==> config.mk <==
export PLATFORM = ihp-sg13g2
export DESIGN_NAME = alu_decoder
export DESIGN_NICKNAME = d
export VERILOG_FILES = /design/src/rtl/alu_decoder.sv
export SDC_FILE = /design/constraint.sdc
export NUM_CORES = 1
export LEC_CHECK = 0
export BUFFER_PORTS_ARGS = -buffer_cell sg13g2_buf_2
export CAP_MARGIN = 20
export CORE_AREA = 18 18 81 84
export CTS_BUF_LIST = sg13g2_buf_4
export DETAILED_ROUTE_END_ITERATION = 10
export DIE_AREA = 0 0 99 102
export PLACE_DENSITY_LB_ADDON = 0.15
export SLEW_MARGIN = 0
export SYNTH_ARGS = -nofsm -noshare
export SYNTH_HDL_FRONTEND = slang
export SYNTH_SLANG_ARGS = --single-unit
==> constraint.sdc <==
create_clock -name clk -period 0.8 [get_ports clk]
set_input_delay 0.16 -clock clk [delete_from_list [all_inputs] [get_ports clk]]
set_output_delay 0.16 -clock clk [all_outputs]
set_load 0.03 [all_outputs]
==> src/rtl/alu_decoder.sv <==
// ALU-control decoder: maps ALUOpcode/funct3/funct7[5]/opcode[5] to ALUControl.
// Optional macro ALU_DECODER_REG_OUT_EN registers ALUControl and Illegal.
module alu_decoder #(
    parameter logic [2:0] ILLEGAL_CTRL = 3'b000
) (
    input  logic       clk,
    input  logic       reset,
    input  logic [1:0] ALUOpcode,
    input  logic [2:0] funct3,
    input  logic       funct7,
    input  logic       opcode5,
    output logic [2:0] ALUControl,
    output logic       Illegal,
    output logic       IllegalSticky
);

    logic [2:0] ctrl_comb;
    logic       illegal_comb;

    // Decode operation class and function fields into the ALU select
    always_comb begin
        ctrl_comb    = ILLEGAL_CTRL;
        illegal_comb = 1'b0;
        case (ALUOpcode)
            2'b00: ctrl_comb = 3'b000;
            2'b01: ctrl_comb = 3'b001;
            2'b10: begin
                case (funct3)
                    3'b000: ctrl_comb = (opcode5 & funct7) ? 3'b001 : 3'b000;
                    3'b010: ctrl_comb = 3'b101;
                    3'b110: ctrl_comb = 3'b011;
                    3'b111: ctrl_comb = 3'b010;
                    default: begin
                        ctrl_comb    = ILLEGAL_CTRL;
                        illegal_comb = 1'b1;
                    end
                endcase
            end
            default: begin
                ctrl_comb    = ILLEGAL_CTRL;
                illegal_comb = 1'b1;
            end
        endcase
    end

    // Sticky debug flag: reset wins, otherwise latch any illegal encoding
    always_ff @(posedge clk) begin
        if (reset) begin
            IllegalSticky <= 1'b0;
        end else if (illegal_comb) begin
            IllegalSticky <= 1'b1;
        end
    end

`ifdef ALU_DECODER_REG_OUT_EN
    logic [2:0] ctrl_q;
    logic       illegal_q;

    // Register decoded outputs for a one-cycle-latency variant
    always_ff @(posedge clk) begin
        if (reset) begin
            ctrl_q    <= 3'b000;
            illegal_q <= 1'b0;
        end else begin
            ctrl_q    <= ctrl_comb;
            illegal_q <= illegal_comb;
        end
    end

    assign ALUControl = ctrl_q;
    assign Illegal    = illegal_q;
`else
    assign ALUControl = ctrl_comb;
    assign Illegal    = illegal_comb;
`endif

endmodule

==> results of run 1 <==
-- placed cells by master (no fill, tap or decap), drive strengths merged --
| cell type | instances |
|---|---|
| a21oi | 2 |
| nor2 | 2 |
| nand2b | 2 |
| nand3b | 1 |
| o21ai | 1 |
| tiehi | 1 |
| a21o | 1 |
| dfrbpq | 1 |
| nand2 | 1 |
| inv | 1 |
| nor3 | 2 |
| or2 | 2 |
| buf | 16 |
| nor2b | 1 |
-- layer usage --
metal   track usage  up-vias
Metal5            0        -
Metal4            0        0
Metal3      0.02155        0
Metal2      0.01975       69
Metal1            -       91
-- timing repair --
action | in CTS | in global routing
pin swaps | 2 | 1
hold buffers | 0 | 0
endpoints found under the setup margin | 1 | 3
resized for setup | 2 | 2
cloned | 0 | 0
-- critical path, cell delays in order --
cell and delay [ps]:
sg13g2_buf_16 60, sg13g2_nand3b_1 100, sg13g2_a21o_1 130, sg13g2_o21ai_1 80
sg13g2_buf_2 130
-- cell families after synthesis --
family	share of synthesized area
buffers and inverters	0.02703
other	0.03604
AOI/OAI and AO/OA	0.1982
DFF	0.2432
and+or+nand+nor	0.4955
-- power groups by stage --
stage | Combinational, mW | Sequential (mW) | Clock (mW)
after CTS | 0.0707 | 0.0743 | 0
after detailed placement | 0.0625 | 0.0743 | 0
after global routing | 0.0784 | 0.0748 | 0
after floorplan | 0.0267 | 0.0774 | 0
after global placement | 0.0630 | 0.0743 | 0
-- how the worst max path moves through the flow --
stage	from	end	slack, ps	cells after the start
global placement	funct3[2]	ALUControl[0]	-50	5
floorplan	funct3[2]	ALUControl[0]	7	3
CTS	funct3[2]	ALUControl[0]	-20	5
finish	funct3[2]	ALUControl[0]	-20	5
detailed placement	funct3[2]	ALUControl[0]	-50	5
global route	funct3[2]	ALUControl[0]	-100	5
-- final cells by class --
type	count	share of cell area
Sequential cell	1	0.1268
Tie cell	1	0.01878
Inverter	1	0.01408
Multi-Input combinational cell	15	0.3850
Timing Repair Buffer	16	0.4554
-- per-stage QoR --
stage,TNS (ps),setup WS (ps),power [mW],hold slack [ps]
floorplan,0,7.306,0.1041,218.7
global placement,-52.59,-52.59,0.1373,281.7
detailed placement,-45.49,-45.49,0.1368,280.1
CTS,-19.85,-19.85,0.1450,280.2
global route,-149.5,-101.5,0.1532,281.4
finish,-15.28,-15.28,0.1453,280.5
==> run summary, run 1 <==
• Ant. Diodes: 0
• reported combinational group power: 71.1 uW
• Hold Violations, Final: 0
• total number of nets in the final design: 45
• Cells after DPL: 34
• Synth Instances: 18
• storage element area: 48.99 um^2
• status: complete, but fails checks
• Endpoint, Worst Hold: IllegalSticky
• final clock period utilization by the worst path: 1.019
• clock skew after layout: 0 ps
• net count after synthesis: 27
• leading cell types by total area after synthesis: sg13g2_dfrbpq_1, sg13g2_a21oi_1, sg13g2_nand2b_1
• die width: 99 um
• first-iteration detailed-routing DRC count: 4
• count of vias placed by the detailed router: 160
• max cap viols: 0
• highest routed metal layer: Metal3
• tightest slew margin relative to the limit: 0.9625
• Register-to-Register Setup Slack: 280 ps
• fin util: 0.09638
• average cell area after synthesis: 11.19 um^2
• data required time at the worst endpoint: 640 ps
• Biggest consumer: registers
• maximum vdd drop: 2.416 mV
• Sequential Power: 74.0 uW
• area post-placement: 341.1 um^2
• standby leakage power: 226.9 nW
• max-fanout violation count: 0
• post-synthesis sequential area ratio: 0.2432
• total setup violations reported at the end of the flow: 1
• antenna violations before repair: 0
• antenna violation net count after detailed routing: 0
• dominant synthesized flop cell: sg13g2_dfrbpq_1
• pins over their slew limit: 0
• Placer Congestion: 0.4907
• relative area change from synthesis to final layout: 91.89%
• Seq cells post-synth: 1
• mean routed wirelength per cell: 22.47 um
• Reg2Reg Launch Point: IllegalSticky
• kind of end point of the critical path: output port
• switching power: 34.84 uW
• Synth cell types: 14
• internal power: 110.3 uW
• largest registers in the final layout: IllegalSticky x1
• leading cell types by count after synthesis: sg13g2_a21oi_1, sg13g2_nand2b_1, sg13g2_nor2_1, sg13g2_nor3_1
• sequential cell fraction of total power: 0.509
• depth of the worst register-to-register path: 3
• vias per cell: 4.706
• total power per unit cell area: 376.0 mW/mm^2
• Worst Min Path Start: reset
• maximum fanout along the worst path: 3
• maximum clock frequency: 1.227 GHz
• starting utilization of the core area: 0.05023
• max reg flops: 1
• global-route usage over all layers: 0.01043
• Die Footprint: 0.01010 mm^2
• minimum clock period: 815.3 ps
• routed length on Metal4: 0 um
• end of the worst register-to-register path: IllegalSticky
• routed wire length: 764 um
• violations in the final reports: negative setup slack
• Tap Cells: 0
• number of standard-cell rows in the floorplan: 17
• first-pass GRT wire length: 1.144 mm
• count of filler cells inserted in the layout: 314
• via count of the first global-routing pass: 183
• Floorplan Core Area: 0.004010 mm^2
• number of I/O pins: 14
• proportion of power drawn by combinational gates: 0.489
• arrival time at the worst endpoint: 660 ps
• Netlist Area Pre-Place: 201.4 um^2
• worst setup margin: -15.28 ps
• area share of the leading cell type in the synthesized netlist: 0.2432
• half-perimeter wire length of the detailed placement result: 718.4 um
• hold-critical path depth: 2
• height of the die: 102 um
• worst hold path type: in -> reg
• Metal3 WL: 489 um
• Post CTS Setup Buffer Count: 0
• WL Metal2: 274 um
• fraction of layout cells with a size suffix above 1: 0.4706
• cell type contributing the most total cell area after synthesis: sg13g2_dfrbpq_1
• insertion delay of the later-clocked pin in the worst-skew pair: 0 ps
• count of buffers from port buffering: 13
• fraction of power spent switching nets: 0.2397
• startpoint type of the worst setup path: primary input
• path type of the worst setup path: in -> out
• DRC violations left: 0
• post-route design area: 386.5 um^2
• Multi-input gate area: 148.8 um^2
• RSZ-0062 raised after global routing: true
• register bank with the most flops: IllegalSticky
• pin count of the biggest net entering global routing: 5
• clock-pin slew reported for the worst setup and hold paths after clock tree synthesis: 0 ps
• aggregate global routing overflow: 0
• number of warnings printed during yosys synthesis: 1
• drt first pass iters: 2
• final standard cell count with taps included and fillers excluded: 34
• pin slew with the least headroom to its limit: 94.06 ps
Power figures use the tool's default switching activity.
==> run 2, diff against run 1 <==
--- a/config.mk
+++ b/config.mk
@@ -11,7 +11,7 @@
 export CTS_BUF_LIST = sg13g2_buf_4
 export DETAILED_ROUTE_END_ITERATION = 10
 export DIE_AREA = 0 0 99 102
-export PLACE_DENSITY_LB_ADDON = 0.15
+export PLACE_DENSITY = 0.3
 export SLEW_MARGIN = 0
 export SYNTH_ARGS = -nofsm -noshare
 export SYNTH_HDL_FRONTEND = slang
==> constraint.sdc (replaced) <==
create_clock -name clk -period 0.86 [get_ports clk]
set_input_delay 0.172 -clock clk [delete_from_list [all_inputs] [get_ports clk]]
set_output_delay 0.172 -clock clk [all_outputs]
set_load 0.03 [all_outputs]
==> run 2 against run 1 <==
The flow now finishes without violations; core utilization fell by 0.59 points; combinational power fell by 11%; die area did not move; critical path depth did not move; clock skew did not move; sequential share of layout area rose by 0.82 points; global-route usage fell by 0.083 points.
==> run summary, run 2 (synthesis gave the netlist of run 1 again) <==
• worst hold path type: in -> reg
• Placer Congestion: 0.5002
• sequential cell fraction of total power: 0.521
• Ant. Diodes: 0
• final clock period utilization by the worst path: 0.9563
• mean routed wirelength per cell: 23.47 um
• tightest slew margin relative to the limit: 0.9583
• clock skew after layout: 0 ps
• count of filler cells inserted in the layout: 321
• maximum vdd drop: 2.538 mV
• fraction of power spent switching nets: 0.2375
• register bank with the most flops: IllegalSticky
• relative area change from synthesis to final layout: 80.18%
• switching power: 31.42 uW
• path type of the worst setup path: in -> out
• max reg flops: 1
• antenna violations before repair: 0
• starting utilization of the core area: 0.05023
• pin slew with the least headroom to its limit: 104.5 ps
• fraction of layout cells with a size suffix above 1: 0.4375
• fin util: 0.09050
• standby leakage power: 226.9 nW
• number of standard-cell rows in the floorplan: 17
• hold-critical path depth: 2
• total setup violations reported at the end of the flow: 0
• via count of the first global-routing pass: 203
• Floorplan Core Area: 0.004010 mm^2
• commonest non-fill, non-tap cells in the layout: sg13g2_buf_2, sg13g2_a21oi_1, sg13g2_nand2b_1, sg13g2_nor2_1, sg13g2_nor3_1
• count of vias placed by the detailed router: 162
• DRC violations left: 0
• global-route usage over all layers: 0.009595
• final standard cell count with taps included and fillers excluded: 32
• largest registers in the final layout: IllegalSticky x1
• status: finished, final reports clean
• pins over their slew limit: 0
• Biggest consumer: registers
• max cap viols: 0
• Register-to-Register Setup Slack: 320 ps
• kind of end point of the critical path: output port
• startpoint type of the worst setup path: primary input
• Tap Cells: 0
• number of I/O pins: 14
• minimum clock period: 822.4 ps
• Worst Min Path Start: reset
• reported combinational group power: 63.2 uW
• Die Footprint: 0.01010 mm^2
• maximum clock frequency: 1.216 GHz
• internal power: 100.7 uW
• end of the worst register-to-register path: IllegalSticky
• Endpoint, Worst Hold: IllegalSticky
• count of buffers from port buffering: 13
• final total power: 132.3 uW
• Hold Violations, Final: 0
• Cells after DPL: 32
• antenna violation net count after detailed routing: 0
• insertion delay of the later-clocked pin in the worst-skew pair: 0 ps
• clock-pin slew reported for the worst setup and hold paths after clock tree synthesis: 0 ps
• Sequential Power: 68.9 uW
• pin count of the biggest net entering global routing: 5
• Post CTS Setup Buffer Count: 0
• arrival time at the worst endpoint: 650 ps
• die width: 99 um
• first-pass GRT wire length: 1.094 mm
• aggregate global routing overflow: 0
• proportion of power drawn by combinational gates: 0.477
• total number of nets in the final design: 43
• maximum fanout along the worst path: 3
• most common cell after layout, fill and taps aside: sg13g2_buf_2
• total power per unit cell area: 364.6 mW/mm^2
• routed wire length: 751 um
• drt first pass iters: 2
• data required time at the worst endpoint: 690 ps
• height of the die: 102 um
• max-fanout violation count: 0
• depth of the worst register-to-register path: 3
• RSZ-0062 raised after global routing: true
• first-iteration detailed-routing DRC count: 13
• vias per cell: 5.063
• Reg2Reg Launch Point: IllegalSticky
## run 2: changes by cell type in the layout (fill, tap and decap cells not counted), sizes merged
| cell | change |
|---|---|
| buf | -2 |
## run 2: worst max-delay path, stage by stage
cell	delay (ps)
sg13g2_buf_16	60
sg13g2_nand3b_1	90
sg13g2_a21o_1	120
sg13g2_o21ai_1	80
sg13g2_buf_2	130
## run 2: worst max path at each step
| stage | from | to | slack, ps |
|---|---|---|---|
| CTS | funct3[2] | ALUControl[0] | 6 |
| floorplan | funct3[2] | ALUControl[0] | 40 |
| detailed placement | funct3[2] | ALUControl[0] | 10 |
| global route | funct3[2] | ALUControl[0] | -20 |
| finish | funct3[2] | ALUControl[0] | 40 |
| global placement | funct3[2] | ALUControl[0] | 5 |
## run 2: per-stage QoR
| step | TNS (ps) | hold WS, ps | area [um^2] | worst slack, ps |
|---|---|---|---|---|
| floorplan | 0 | 230.7 | 201.4 | 43.31 |
| global placement | 0 | 291.4 | 326.6 | 4.812 |
| detailed placement | 0 | 293.5 | 326.6 | 11.46 |
| CTS | 0 | 293.6 | 326.6 | 5.803 |
| global route | -22.30 | 301.6 | 362.9 | -22.30 |
| finish | 0 | 294.5 | 362.9 | 37.59 |
## run 2: metal layers
layer / global-route usage / vias to the layer above / routed length (um)
Metal1: - / 87 / -
Metal2: 0.009403 / 75 / 166
Metal3: 0.02676 / 0 / 584
Metal4: 0 / 0 / 0
Metal5: 0 / - / 0
## run 2: final cells by class
class                           count  area, um^2  area share
Timing Repair Buffer               14       161.5      0.4450
Multi-Input combinational cell     15       139.7      0.3850
Sequential cell                     1       48.99      0.1350
Tie cell                            1       7.258     0.02000
Inverter                            1       5.443     0.01500
## run 2: what timing repair did
item	CTS	global route
setup endpoints to repair	0	1
resized for setup	0	2
hold buffers	0	0
## run 2: power groups by stage
stage                     logic (mW)  registers, mW  clock network, mW
after floorplan               0.0248         0.0720                  0
after global placement        0.0560         0.0689                  0
after detailed placement      0.0558         0.0689                  0
after CTS                     0.0560         0.0689                  0
after global routing          0.0687         0.0696                  0
==> run 3, diff against run 2 <==
--- a/config.mk
+++ b/config.mk
@@ -7,11 +7,13 @@
 export LEC_CHECK = 0
 export BUFFER_PORTS_ARGS = -buffer_cell sg13g2_buf_2
 export CAP_MARGIN = 20
+export CELL_PAD_IN_SITES_DETAIL_PLACEMENT = 0
+export CELL_PAD_IN_SITES_GLOBAL_PLACEMENT = 2
 export CORE_AREA = 18 18 81 84
 export CTS_BUF_LIST = sg13g2_buf_4
 export DETAILED_ROUTE_END_ITERATION = 10
 export DIE_AREA = 0 0 99 102
-export PLACE_DENSITY = 0.3
+export PLACE_DENSITY = 0.33
 export SLEW_MARGIN = 0
 export SYNTH_ARGS = -nofsm -noshare
 export SYNTH_HDL_FRONTEND = slang
==> run 3 against run 2 <==
Fmax fell by 3.3%; sequential share of layout area unchanged; core utilization unchanged; sequential power about the same; combinational power shrank 2%; worst hold slack lost 2.5 ps; first-iteration DRC count shrank 62%; final cell count unchanged; sequential cell count stayed put; die area unchanged; via count decreased by 11%; critical endpoint unchanged.
==> run summary, run 3 (synthesis gave the netlist of run 1 again) <==
• insertion delay of the later-clocked pin in the worst-skew pair: 0 ps
• mean routed wirelength per cell: 25.19 um
• final total power: 131.2 uW
• maximum vdd drop: 2.201 mV
• sequential cell fraction of total power: 0.524
• path type of the worst setup path: in -> out
• startpoint type of the worst setup path: primary input
• kind of end point of the critical path: output port
• half-perimeter wire length of the detailed placement result: 750.7 um
• global-route usage over all layers: 0.01116
• antenna violations before repair: 0
• final total negative setup slack: 0 ps
• total number of nets in the final design: 43
• Hold Violations, Final: 0
• Placer Congestion: 0.4744
• WL Metal2: 356 um
• Floorplan Core Area: 0.004010 mm^2
• delay of the slowest cell on the worst path: 140 ps
• maximum fanout along the worst path: 3
• first-iteration detailed-routing DRC count: 5
• Metal3 WL: 449 um
• antenna violation net count after detailed routing: 0
• via count of the first global-routing pass: 178
• relative area change from synthesis to final layout: 80.18%
• clock skew after layout: 0 ps
• Die Footprint: 0.01010 mm^2
• proportion of power drawn by combinational gates: 0.474
• count of vias placed by the detailed router: 144
• DRC violations left: 0
• Post CTS Setup Buffer Count: 0
• CTS Hold Buffers Added: 0
• largest registers in the final layout: IllegalSticky x1
• pins over their slew limit: 0
• fraction of layout cells with a size suffix above 1: 0.4375
• Crit path buffers/inverters: 2
• minimum clock period: 850.7 ps
• final clock period utilization by the worst path: 0.9892
• fraction of power spent switching nets: 0.2314
• Tap Cells: 0
• status: finished, final reports clean
• pin count of the biggest net entering global routing: 5
• routed wire length: 806 um
• starting utilization of the core area: 0.05023
• clock-pin slew reported for the worst setup and hold paths after clock tree synthesis: 0 ps
• cell with the largest stage delay on the worst path: sg13g2_buf_2
• pin slew with the least headroom to its limit: 122.9 ps
• most common cell after layout, fill and taps aside: sg13g2_buf_2
• number of standard-cell rows in the floorplan: 17
• area post-placement: 326.6 um^2
• worst hold path type: in -> reg
• reported combinational group power: 62.2 uW
• switching power: 30.36 uW
• Sequential Power: 68.8 uW
• number of I/O pins: 14
• tightest slew margin relative to the limit: 0.9510
• count of buffers from port buffering: 13
• arrival time at the worst endpoint: 680 ps
• maximum clock frequency: 1.176 GHz
• drt first pass iters: 2
• first-pass GRT wire length: 1.209 mm
• max reg flops: 1
• max cap viols: 0
• routed length on Metal4: 0 um
• aggregate global routing overflow: 0
• total power per unit cell area: 361.6 mW/mm^2
• total setup violations reported at the end of the flow: 0
• internal power: 100.6 uW
• cell chain of the critical path: buf_16, nand3b_1, a21o_1, o21ai_1, buf_2
• Ant. Diodes: 0
• Biggest consumer: registers
• vias per cell: 4.500
• Crit path max-delay family: compound AO/OA/AOI/OAI gates
• post-route design area: 362.9 um^2
• RSZ-0062 raised after global routing: true
• commonest non-fill, non-tap cells in the layout: sg13g2_buf_2, sg13g2_a21oi_1, sg13g2_nand2b_1, sg13g2_nor2_1, sg13g2_nor3_1
• die width: 99 um
• data required time at the worst endpoint: 690 ps
• max-fanout violation count: 0
• standby leakage power: 226.5 nW
• register bank with the most flops: IllegalSticky
• height of the die: 102 um
## run 3: area by class of cell
type	count	area, um^2
fill	325	3647
inverter	1	5.443
multi-input combinational	15	139.7
sequential	1	48.99
tie	1	7.258
timing repair buffer	14	161.5
## run 3: path summary, 6_finish.rpt
path / startpoint / end / slack, ps / depth (start not counted)
max: funct3[2] / ALUControl[0] / 9 / 5
min: reset / IllegalSticky / 290 / 2
max reg2reg: IllegalSticky / IllegalSticky / 340 / 3
min reg2reg: IllegalSticky / IllegalSticky / 310 / 2
## run 3: per-stage QoR
step,setup slack (ps),hold WS (ps),util,std cells
detailed placement,-28.93,292.0,0.08145,32
finish,9.297,292.1,0.09050,32
CTS,-5.911,292.1,0.09050,32
global placement,-23.19,292.4,0.08145,32
global route,-50.04,297.1,0.09050,32
floorplan,43.31,230.7,-,18
## run 3: timing repair
item                                    4_1_cts  5_1_grt
endpoints found under the hold margin         0        0
resized for setup                             2        0
endpoints found under the setup margin        1        3
pin swaps                                     2        0
## run 3: power groups by stage
stage                     Sequential (mW)  Combinational [mW]  Clock [mW]
after CTS                          0.0689              0.0639           0
after floorplan                    0.0720              0.0248           0
after global routing               0.0693              0.0696           0
after detailed placement           0.0689              0.0565           0
after global placement             0.0690              0.0575           0
## run 3: routing by layer
layer | up-vias | share of wire | track usage
Metal1 | 87 | - | -
Metal2 | 57 | 0.44 | 0.02351
Metal3 | 0 | 0.56 | 0.02118
Metal4 | 0 | 0 | 0
Metal5 | - | 0 | 0
